==> config.mk <==
export PLATFORM = ihp-sg13g2
export DESIGN_NAME = rf_writeback_flat
export DESIGN_NICKNAME = d
export VERILOG_FILES = /design/src/rtl/rf_writeback_if.sv /design/src/rtl/rf_writeback.sv /design/src/flat_wrapper.sv
export SDC_FILE = /design/constraint.sdc
export NUM_CORES = 1
export LEC_CHECK = 0
export BUFFER_PORTS_ARGS = -buffer_cell sg13g2_buf_2
export CORE_MARGIN = 20
export CORE_UTILIZATION = 55
export DETAILED_ROUTE_END_ITERATION = 16
export HOLD_SLACK_MARGIN = 0.02
export PLACE_DENSITY = 0.88
export SYNTH_ARGS = -nofsm -noshare
export SYNTH_HDL_FRONTEND = slang
export SYNTH_SLANG_ARGS = --single-unit
==> constraint.sdc <==
create_clock -name clk -period 2.7 [get_ports clk]
set_input_delay 0.54 -clock clk [delete_from_list [all_inputs] [get_ports clk]]
set_output_delay 0.54 -clock clk [all_outputs]
set_load 0.03 [all_outputs]
==> src/rtl/rf_writeback_if.sv <==
// Register-file write-back bundle: ALU results, load returns, the merged write port and decode hazard probes.
// master = upstream/decode side, slave = the write-back arbiter.
interface rf_writeback_if;
  logic        alu_valid;
  logic [4:0]  alu_rd;
  logic [31:0] alu_data;
  logic        ld_valid;
  logic        ld_ready;
  logic [4:0]  ld_rd;
  logic [31:0] ld_data;
  logic [2:0]  ld_funct3;
  logic [1:0]  ld_addr;
  logic [4:0]  wa;
  logic [31:0] wd;
  logic        en;
  logic        wb_full;
  logic [4:0]  chk_adr1;
  logic [4:0]  chk_adr2;
  logic        chk_hit1;
  logic        chk_hit2;

  modport master (
    output alu_valid, alu_rd, alu_data,
    output ld_valid, ld_rd, ld_data, ld_funct3, ld_addr,
    output chk_adr1, chk_adr2,
    input  ld_ready, wa, wd, en, wb_full, chk_hit1, chk_hit2
  );

  modport slave (
    input  alu_valid, alu_rd, alu_data,
    input  ld_valid, ld_rd, ld_data, ld_funct3, ld_addr,
    input  chk_adr1, chk_adr2,
    output ld_ready, wa, wd, en, wb_full, chk_hit1, chk_hit2
  );
endinterface

==> src/rtl/rf_writeback.sv <==
// Merges ALU results (1-cycle) and extended load returns (FIFO, >=2 cycles) onto one registered RF write port.
// ALU always wins; loads back-pressure via ld_ready=!full; chk_hit flags pending writes to decode sources.
module rf_writeback #(
  parameter int DEPTH = 4
) (
  input logic           clk,
  input logic           rst_n,
  rf_writeback_if.slave wb
);
  localparam int AW = $clog2(DEPTH);
  localparam int CW = AW + 1;

  typedef struct packed {
    logic [4:0]  rd;
    logic [31:0] data;
  } ent_t;

  ent_t          mem_q [DEPTH];
  ent_t          mem_d [DEPTH];
  logic [AW-1:0] wr_ptr_q, wr_ptr_d;
  logic [AW-1:0] rd_ptr_q, rd_ptr_d;
  logic [CW-1:0] cnt_q, cnt_d;
  logic [4:0]    wa_q, wa_d;
  logic [31:0]   wd_q, wd_d;
  logic          en_q, en_d;

  logic          full;
  logic          empty;
  logic          push;
  logic          pop;
  ent_t          head;
  logic [AW-1:0] off;
  logic          hit1;
  logic          hit2;

  function automatic logic [31:0] extend(input logic [31:0] w, input logic [2:0] f3,
                                         input logic [1:0] a);
    logic [7:0]  b;
    logic [15:0] h;
    b = w[{a, 3'b000} +: 8];
    h = a[1] ? w[31:16] : w[15:0];
    case (f3)
      3'b000:  extend = {{24{b[7]}}, b};
      3'b001:  extend = {{16{h[15]}}, h};
      3'b100:  extend = {24'd0, b};
      3'b101:  extend = {16'd0, h};
      default: extend = w;
    endcase
  endfunction

  assign full  = (cnt_q == CW'(DEPTH));
  assign empty = (cnt_q == '0);
  assign push  = wb.ld_valid && !full;
  assign pop   = !wb.alu_valid && !empty;

  always_comb begin
    mem_d    = mem_q;
    wr_ptr_d = wr_ptr_q;
    rd_ptr_d = rd_ptr_q;
    cnt_d    = cnt_q;
    wa_d     = wa_q;
    wd_d     = wd_q;
    en_d     = 1'b0;
    head     = mem_q[rd_ptr_q];

    if (push) begin
      mem_d[wr_ptr_q] = {wb.ld_rd, extend(wb.ld_data, wb.ld_funct3, wb.ld_addr)};
      wr_ptr_d        = wr_ptr_q + AW'(1);
    end

    // x0 targets still move wa/wd; only the enable is suppressed.
    if (wb.alu_valid) begin
      wa_d = wb.alu_rd;
      wd_d = wb.alu_data;
      en_d = (wb.alu_rd != 5'd0);
    end else if (!empty) begin
      wa_d     = head.rd;
      wd_d     = head.data;
      en_d     = (head.rd != 5'd0);
      rd_ptr_d = rd_ptr_q + AW'(1);
    end

    case ({push, pop})
      2'b10:   cnt_d = cnt_q + CW'(1);
      2'b01:   cnt_d = cnt_q - CW'(1);
      default: cnt_d = cnt_q;
    endcase
  end

  // Hazards come only from queued entries and the write being presented now.
  always_comb begin
    hit1 = 1'b0;
    hit2 = 1'b0;
    off  = '0;
    for (int i = 0; i < DEPTH; i++) begin
      off = AW'(i) - rd_ptr_q;
      if ({1'b0, off} < cnt_q) begin
        if (mem_q[i].rd == wb.chk_adr1) hit1 = 1'b1;
        if (mem_q[i].rd == wb.chk_adr2) hit2 = 1'b1;
      end
    end
    if (en_q && (wa_q == wb.chk_adr1)) hit1 = 1'b1;
    if (en_q && (wa_q == wb.chk_adr2)) hit2 = 1'b1;
    if (wb.chk_adr1 == 5'd0) hit1 = 1'b0;
    if (wb.chk_adr2 == 5'd0) hit2 = 1'b0;
  end

  always_ff @(posedge clk or negedge rst_n) begin
    if (!rst_n) begin
      for (int i = 0; i < DEPTH; i++) mem_q[i] <= '0;
      wr_ptr_q <= '0;
      rd_ptr_q <= '0;
      cnt_q    <= '0;
      wa_q     <= '0;
      wd_q     <= '0;
      en_q     <= 1'b0;
    end else begin
      mem_q    <= mem_d;
      wr_ptr_q <= wr_ptr_d;
      rd_ptr_q <= rd_ptr_d;
      cnt_q    <= cnt_d;
      wa_q     <= wa_d;
      wd_q     <= wd_d;
      en_q     <= en_d;
    end
  end

  assign wb.ld_ready = !full;
  assign wb.wb_full  = full;
  assign wb.wa       = wa_q;
  assign wb.wd       = wd_q;
  assign wb.en       = en_q;
  assign wb.chk_hit1 = hit1;
  assign wb.chk_hit2 = hit2;
endmodule

==> src/flat_wrapper.sv <==
// flat-port wrapper written by rule: the top's interface ports become plain ports
module rf_writeback_flat 
#(
  parameter int DEPTH = 4
)
  (clk, rst_n, wb_alu_valid, wb_alu_rd, wb_alu_data, wb_ld_valid, wb_ld_rd, wb_ld_data, wb_ld_funct3, wb_ld_addr, wb_chk_adr1, wb_chk_adr2, wb_ld_ready, wb_wa, wb_wd, wb_en, wb_wb_full, wb_chk_hit1, wb_chk_hit2);
  rf_writeback_if wb_i ();
  input logic clk;
  input logic rst_n;
  input wire logic [$bits(wb_i.alu_valid)-1:0] wb_alu_valid;
  input wire logic [$bits(wb_i.alu_rd)-1:0] wb_alu_rd;
  input wire logic [$bits(wb_i.alu_data)-1:0] wb_alu_data;
  input wire logic [$bits(wb_i.ld_valid)-1:0] wb_ld_valid;
  input wire logic [$bits(wb_i.ld_rd)-1:0] wb_ld_rd;
  input wire logic [$bits(wb_i.ld_data)-1:0] wb_ld_data;
  input wire logic [$bits(wb_i.ld_funct3)-1:0] wb_ld_funct3;
  input wire logic [$bits(wb_i.ld_addr)-1:0] wb_ld_addr;
  input wire logic [$bits(wb_i.chk_adr1)-1:0] wb_chk_adr1;
  input wire logic [$bits(wb_i.chk_adr2)-1:0] wb_chk_adr2;
  output wire logic [$bits(wb_i.ld_ready)-1:0] wb_ld_ready;
  output wire logic [$bits(wb_i.wa)-1:0] wb_wa;
  output wire logic [$bits(wb_i.wd)-1:0] wb_wd;
  output wire logic [$bits(wb_i.en)-1:0] wb_en;
  output wire logic [$bits(wb_i.wb_full)-1:0] wb_wb_full;
  output wire logic [$bits(wb_i.chk_hit1)-1:0] wb_chk_hit1;
  output wire logic [$bits(wb_i.chk_hit2)-1:0] wb_chk_hit2;
  assign wb_i.alu_valid = wb_alu_valid;
  assign wb_i.alu_rd = wb_alu_rd;
  assign wb_i.alu_data = wb_alu_data;
  assign wb_i.ld_valid = wb_ld_valid;
  assign wb_i.ld_rd = wb_ld_rd;
  assign wb_i.ld_data = wb_ld_data;
  assign wb_i.ld_funct3 = wb_ld_funct3;
  assign wb_i.ld_addr = wb_ld_addr;
  assign wb_i.chk_adr1 = wb_chk_adr1;
  assign wb_i.chk_adr2 = wb_chk_adr2;
  assign wb_ld_ready = wb_i.ld_ready;
  assign wb_wa = wb_i.wa;
  assign wb_wd = wb_i.wd;
  assign wb_en = wb_i.en;
  assign wb_wb_full = wb_i.wb_full;
  assign wb_chk_hit1 = wb_i.chk_hit1;
  assign wb_chk_hit2 = wb_i.chk_hit2;
  rf_writeback #(.DEPTH(DEPTH)) u_core (.clk(clk), .rst_n(rst_n), .wb(wb_i));
endmodule
==> results.md, run 1 <==
* Status: finished, violations left
* Failing checks: fanout limit
* Post-CTS sizing at 0
* DRT iter0 DRCs at 550
* Hold Path Class: reg -> reg
* IO buf count at ~130
* # nets final at about 1300
* Synth top area cells: dfrbpq_1, mux4_1, nand2_1
* Die extent in y at about 220 µm
* Synthesized area at roughly 18000 µm²
* Final setup fails at 0
* Ports at 135
* DR WL Metal4 at about 1.8 mm
* Gr usage total at roughly a tenth
* Clock Path Buffers at 3
* Fillers at between 1000 and 1500
* Ant diodes at 0
* Final Cycle Share at ~81%
* Slew Limit Fails at 0
* Clk Latency, worst-skew pair at ~0.38 ns
* Slew @ Worst Pin at 0.500 ns
* CTS sink count at roughly 190
* Worst path bufs/invs at 2
* Syn Nets at 1037
* Setup TNS at 0 ns
* Crit path cell chain: buf_1 -> and2_1 -> a21oi_1 -> o21ai_1 -> a221oi_1 -> a22oi_1 -> buf_2
* Sequential area share after synthesis at 52.6%
* Leak at 0.878 µW
* Area grow syn2layout at 15.5%
* Top_reg_cell synth: dfrbpq_1
* PD cells at ~610 nW/µm²
* Post-synth top area share at a little over half
* Vias per cell at ~7.0
* Levels on crit path at 7
* Req. time, crit path at roughly 2.2 ns
* Max cap viols at 0
* Yosys reg bits at 193
* Worst path max stage delay at 0.32 ns
* Syn Area/Cell at 19.0 µm²
* Die ar. at slightly below 50000 µm²
* Total gr overflow at 0
* Row count at 47
* Final wirelength at 38.3 mm
* Critical path's top delay family: compound AO/OA/AOI/OAI gates
* Post-synth top cells: dfrbpq_1, nand2_1, o21ai_1
* Critical path class: reg -> out
* Pre-antenna DRT Iters at 4
* Final Cell Area at about 21000 µm²
* Initial antenna violation count at 0
* CTS buffer count at 49
* Dpl cell area at a little under 20000 µm²
* Cell taking the most area after synthesis: dfrbpq_1
* Setup Buffers After CTS at 0
* Skew final at 0.0198 ns
* Post-Syn Instances at 944
* Share of post-route cells with drive strength above 1 at 18.2%
* First-pass GRT wire length at about 60 mm
* Slowest-stage cell, CP: dfrbpq_1
* Maximum fanout along the worst path at 8
* Routed Antenna Nets at 0
* RD Place Congestion at 0.577
* Cts hold-fix bufs at 0
* Initial Util at a little under three fifths
* Vias in the first global route at about 8300
* DRC at 0
* Placeable Area at about 32000 µm²
* Fmax at 458 MHz
* Maximum VDD drop at approximately 7.7 mV
* Wirelength per Cell at around 33 µm
* CTS tree: done
* Endpoints failing hold at 0
* Crit path capture type: output port
* Routed wl Metal3 at 17.0 mm
* Reg2reg path depth at 10
* Reg clk slew, reported paths at 0.03 ns
* Vias at slightly above 8000
* Rel. slew slack at roughly four fifths
* Pins over their fanout limit at 1
* Die width at 221 µm
* Tmin final at 2.18 ns
* WHS Path Cells at 2
* RSZ-0062 raised after global routing: false
* Final HPWL DP at 29.0 mm
* Worst endpoint data arrival time at around 1.6 ns
* Largest net degree at the start of global routing at 17
* Routed length on Metal2 at 19.4 mm
* CTS root buf: buf_8
* Ys Warns at 1
* Htree depth at 5
* Startpoint types: flip-flop
* Cell with the most instances after synthesis: dfrbpq_1
* # Taps at 0
* Synth unique cells at 35
==> final timing paths <==
check	from	to	slack (ns)
setup / recovery	u_core.rd_ptr_q[0]	wb_chk_hit1	0.52
hold / removal	u_core.wb.wd[21]	u_core.wb.wd[21]	0.28
setup reg to reg	u_core.cnt_q[1]	u_core.mem_q[43]	0.85
min in group asynchronous	rst_n	u_core.mem_q[74]	0.56
max in group asynchronous	rst_n	u_core.wb.wd[4]	1.48
hold reg to reg	u_core.wb.wd[21]	u_core.wb.wd[21]	0.28
==> logic make-up (layout without fill, tap and decap cells) <==
| kind of cell | after synthesis | count (layout) | share of synthesized area [%] |
|---|---|---|---|
| simple gates | 250 | 250 | 11.5 |
| compound gates | 242 | 242 | 13.9 |
| flops | 193 | 193 | 52.6 |
| buf+inv | 135 | 362 | 6.40 |
| mux | 68 | 68 | 11.1 |
| xor+xnor | 56 | 56 | 4.52 |
==> stage by stage <==
| step | total power, µW | cells | util (%) | hold WS (ns) | setup slack (ns) |
|---|---|---|---|---|---|
| 2_1_floorplan | 8980 | 944 | - | 0.262 | 0.817 |
| 5_1_grt | 13200 | 1171 | 64.7 | 0.297 | 0.368 |
| 3_3_place_gp | 9850 | 1120 | 60.0 | 0.270 | 0.810 |
| 6_report | 12700 | 1171 | 64.7 | 0.282 | 0.519 |
| 3_5_place_dp | 10000 | 1121 | 60.0 | 0.277 | 0.656 |
| 4_1_cts | 12700 | 1171 | 64.7 | 0.286 | 0.508 |
==> routing by layer <==
metal | vias up | share of wire [%] | global-route usage [%]
Metal1 | 3949 | - | -
Metal2 | 3912 | 51 | 26.3
Metal3 | 339 | 44 | 16.5
Metal4 | 8 | 4.8 | 0.228
Metal5 | - | 0.20 | 0
==> worst reg2reg max path, stage delays in order, from the launching register on <==
cell	delay (ns)
dfrbpq_1	0.23
buf_1	0.18
nor2_2	0.07
a21oi_2	0.13
nand3b_1	0.40
buf_4	0.19
buf_1	0.17
buf_1	0.14
buf_4	0.11
nand2_1	0.05
o21ai_1	0.06
==> final cells by class <==
cell class | count | area [µm²] | share of cell area (%)
Sequential cell | 193 | 9450 | 45.5
Clock inverter | 1 | 5.44 | 0.0262
Multi-Input combinational cell | 616 | 7370 | 35.5
Clock buffer | 49 | 1500 | 7.25
Inverter | 56 | 308 | 1.49
Timing Repair Buffer | 256 | 2120 | 10.2
==> where the power goes <==
| part | switching, µW | total, µW | internal [µW] |
|---|---|---|---|
| Combinational | 1880 | 3720 | 1840 |
| Clock | 863 | 2620 | 1760 |
| Sequential | 645 | 6380 | 5740 |
==> registers in the layout, summed over array words and instances, names as in the netlist <==
signal	count
u_core.wb.wd	32
u_core.wr_ptr_q	2
u_core.mem_q	148
u_core.wb.wa	5
u_core.wb.en	1
u_core.cnt_q	3
u_core.rd_ptr_q	2
==> layout by cell type, fill, tap and decap left out, drive strengths merged <==
master / count
nand2b: 7
mux2: 30
or2: 3
nand3: 11
and2: 10
nor2b: 44
buf: 305
nand3b: 2
nor3: 12
a21o: 7
mux4: 38
nor2: 45
nand4: 1
inv: 57
o21ai: 85
nor4: 6
xnor2: 32
a221oi: 19
dfrbpq: 193
a21oi: 74
nand2: 107
and3: 2
xor2: 24
a22oi: 57
Note: power is estimated with default switching activity, not from simulation.
==> inputs of run 2 (changes only) <==
--- a/config.mk
+++ b/config.mk
@@ -5,6 +5,7 @@
 export SDC_FILE = /design/constraint.sdc
 export NUM_CORES = 1
 export LEC_CHECK = 0
+export ABC_AREA = 1
 export BUFFER_PORTS_ARGS = -buffer_cell sg13g2_buf_2
 export CORE_MARGIN = 20
 export CORE_UTILIZATION = 55
==> constraint.sdc (replaced) <==
create_clock -name clk -period 2.15 [get_ports clk]
set_input_delay 0.43 -clock clk [delete_from_list [all_inputs] [get_ports clk]]
set_output_delay 0.43 -clock clk [all_outputs]
set_load 0.03 [all_outputs]
==> run 2 against run 1 <==
Effect of this change:
- the run still ends with fanout limit unresolved
- clock skew fell by 0.0069 ns
- clock power increased by 26%
- synthesized area grew 7.4%
- cell count up 33%
- sequential share of layout area decreased by 2.6 points
- combinational power rose by 21%
- flip-flop and latch count stayed put
- total power grew 23%
- setup slack worse by 0.33 ns
- critical path depth increased by 3
- worst hold slack got worse by 0.041 ns
- via count up 18%
- critical path type unchanged
- critical endpoint is now wb_chk_hit2
- highest routed layer is now Metal4
==> results.md, run 2 <==
* Largest net degree at the start of global routing at 17 (unchanged)
* Routed wl Metal3 at 17.3 mm (+1.6%)
* Maximum VDD drop at 22.4 mV (+190%)
* RD Place Congestion at 0.550 (-4.7%)
* Synthesized area at 19300 µm² (+7.4%)
* Initial Util at 57.0% (+0.93 points)
* Ant diodes at 0 (unchanged)
* Pre-antenna DRT Iters at 4 (unchanged)
* Syn Area/Cell at 14.8 µm² (-22%)
* Vias in the first global route at 9394 (+13%)
* CTS buffer count at 49 (unchanged)
* Die extent in y at 227 µm (+3.0%)
* Cts hold-fix bufs at 0 (unchanged)
* Status: finished, violations left
* Die ar. at 51700 µm² (+6.1%)
* Placeable Area at 33900 µm² (+5.7%)
* Ports at 135 (unchanged)
* Top_reg_cell synth: dfrbpq_1
* Sequential area share after synthesis at 49.0% (-3.6 points)
* CTS sink count at 193 (unchanged)
* Rel. slew slack at 83.5% (+3.4 points)
* Gr usage total at 10.7% (+0.24 points)
* Wirelength per Cell at 26.8 µm (-18%)
* Final wirelength at 41.7 mm (+8.7%)
* Reg clk slew, reported paths at 0.03 ns (about the same)
* DRT iter0 DRCs at 672 (+22%)
* Cell taking the most area after synthesis: dfrbpq_1
* Routed length on Metal2 at 21.7 mm (+12%)
* Slew Limit Fails at 0 (unchanged)
* Fmax at around 510 MHz
* First-pass GRT wire length at 64.6 mm (+9.7%)
* Hold_ws at 0.241 ns (-0.0415 ns)
* Clk Latency, worst-skew pair at 0.38 ns (about the same)
* Setup TNS at 0 ns (unchanged)
* Power, Total at 15600 µW (+23%)
* Biggest register: u_core.mem_q
* CTS tree: done
* Initial antenna violation count at 0 (unchanged)
* Max FFs per register at 148 (unchanged)
* Final core occ at 65.0% (+0.28 points)
* IO buf count at 134 (unchanged)
* Vias per cell at 6.26 (-11%)
* Total gr overflow at 0 (unchanged)
* Final HPWL DP at 32.2 mm (+11%)
* Pins over their fanout limit at 1 (unchanged)
* Die width at 227 µm (+3.0%)
* Slew @ Worst Pin at 0.414 ns (-0.0863 ns)
* Tmin final at approximately 2.0 ns
* Vias at 9726 (+18%)
* Hold Path Class: in -> reg
* Post-Syn Instances at 1301 (+38%)
* Failing checks: fanout limit
* CTS root buf: buf_8
* Clock Path Buffers at 3 (unchanged)
* Most frequent cells in the layout: nand2_1, o21ai_1, dfrbpq_1
* Endpoints failing hold at 0 (unchanged)
* Final Cycle Share at slightly above 90%
* DR WL Metal4 at 2.69 mm (+46%)
* Crit path capture type: output port
* RSZ-0062 raised after global routing: false
* Htree depth at 5 (unchanged)
* Final setup fails at 0 (unchanged)
* Ys Warns at 1 (unchanged)
* Cell with the most instances after synthesis: nand2_1
* Critical path class: reg -> out
* Synth top area cells: dfrbpq_1, o21ai_1, nand2_1
* Max cap viols at 0 (unchanged)
* Commonest non-fill, non-tap cell in the layout: nand2_1
* Synth unique cells at 30 (-14%)
* DRC at 0 (unchanged)
* Skew final at 0.0129 ns (-0.00685 ns)
* Routed Antenna Nets at 0 (unchanged)
* Syn Nets at 1394 (+34%)
* Startpoint types: flip-flop
* # nets final at 1647 (+30%)
* Area grow syn2layout at 14.1%
* Leak at 0.893 µW (+1.7%)
* Post-synth top area share at 49.0% (-3.6 points)
* Worst endpoint data arrival time at 1.53 ns (-0.11 ns)
* Post-synth top cells: nand2_1, o21ai_1, dfrbpq_1
* Row count at 48 (+2.1%)
* Yosys reg bits at 193 (unchanged)
* Req. time, crit path at 1.72 ns (-0.44 ns)
* Maximum fanout along the worst path at 8 (unchanged)
* Setup Buffers After CTS at 0 (unchanged)
* # Taps at 0 (unchanged)
* PD cells at 710 nW/µm² (+16%)
* Post-CTS sizing at 0 (unchanged)
* Share of post-route cells with drive strength above 1 at 13.6% (-4.6 points)
## run 2: cell count changes in the layout (fill, tap and decap cells not counted), sizes merged, moves of 38 or more
cell | before | now
mux4 | 38 | 0
o21ai | 85 | 204
buf | 305 | 345
nand3 | 11 | 74
nand2 | 107 | 238
inv | 57 | 187
a21oi | 74 | 123
## run 2: final timing paths
check                                    from                 to  slack, ns  cells after the start
hold reg to reg               u_core.wb.wd[0]    u_core.wb.wd[0]       0.30                      2
setup reg to reg              u_core.cnt_q[0]  u_core.mem_q[101]       0.37                     10
hold / removal                    wb_ld_rd[4]  u_core.mem_q[110]       0.24                      3
max in group asynchronous               rst_n   u_core.mem_q[47]       1.11                      4
setup / recovery           u_core.rd_ptr_q[1]        wb_chk_hit2       0.19                     10
min in group asynchronous               rst_n   u_core.mem_q[98]       0.42                      2
## run 2: layout make-up
class | instances | area, µm²
fillers | 1629 | 11900
repair buffers | 296 | 2410
inverters | 186 | 1010
clock inverters | 1 | 5.44
multi-input cells | 828 | 7630
flip-flops and latches | 193 | 9450
clock buffers | 49 | 1500
## run 2: metal layers
metal | GRT usage [%] | vias up | share of wire [%]
Metal5 | 0 | - | 0
Metal4 | 0.478 | 0 | 6.4
Metal1 | - | 4871 | -
Metal3 | 15.9 | 419 | 42
Metal2 | 27.9 | 4436 | 52
## run 2: power by group
part	internal [µW]	switching, µW	total [µW]
logic	1660	2850	4500
clock network	2210	1100	3310
registers	7180	647	7820
total	11000	4590	15600
## run 2: cell families after synthesis
group	Yosys count	share of synthesized area [%]
xor gates and xnor gates	49	3.68
and+or+nand+nor	390	16.0
AOI/OAI and AO/OA	363	17.4
muxes	26	2.49
DFF	193	49.0
buffers and inverters	280	11.5
## run 2: per-stage QoR
| stage | area (µm²) | worst slack [ns] | std cells |
|---|---|---|---|
| floorplan | 19300 | 0.557 | 1301 |
| global placement | 20500 | 0.444 | 1503 |
| detailed placement | 20500 | 0.414 | 1503 |
| CTS | 22000 | 0.202 | 1553 |
| global route | 22000 | 0.0374 | 1553 |
| finish | 22000 | 0.187 | 1553 |
## run 2: worst max-delay path, stage by stage (launching register included)
cell,delay [ns]
dfrbpq_1,0.19
buf_1,0.18
xor2_1,0.19
nand2_1,0.07
nand2_1,0.05
nand2_1,0.11
nand2_1,0.06
nand2_1,0.06
nor2_1,0.08
nor2b_1,0.05
buf_2,0.12
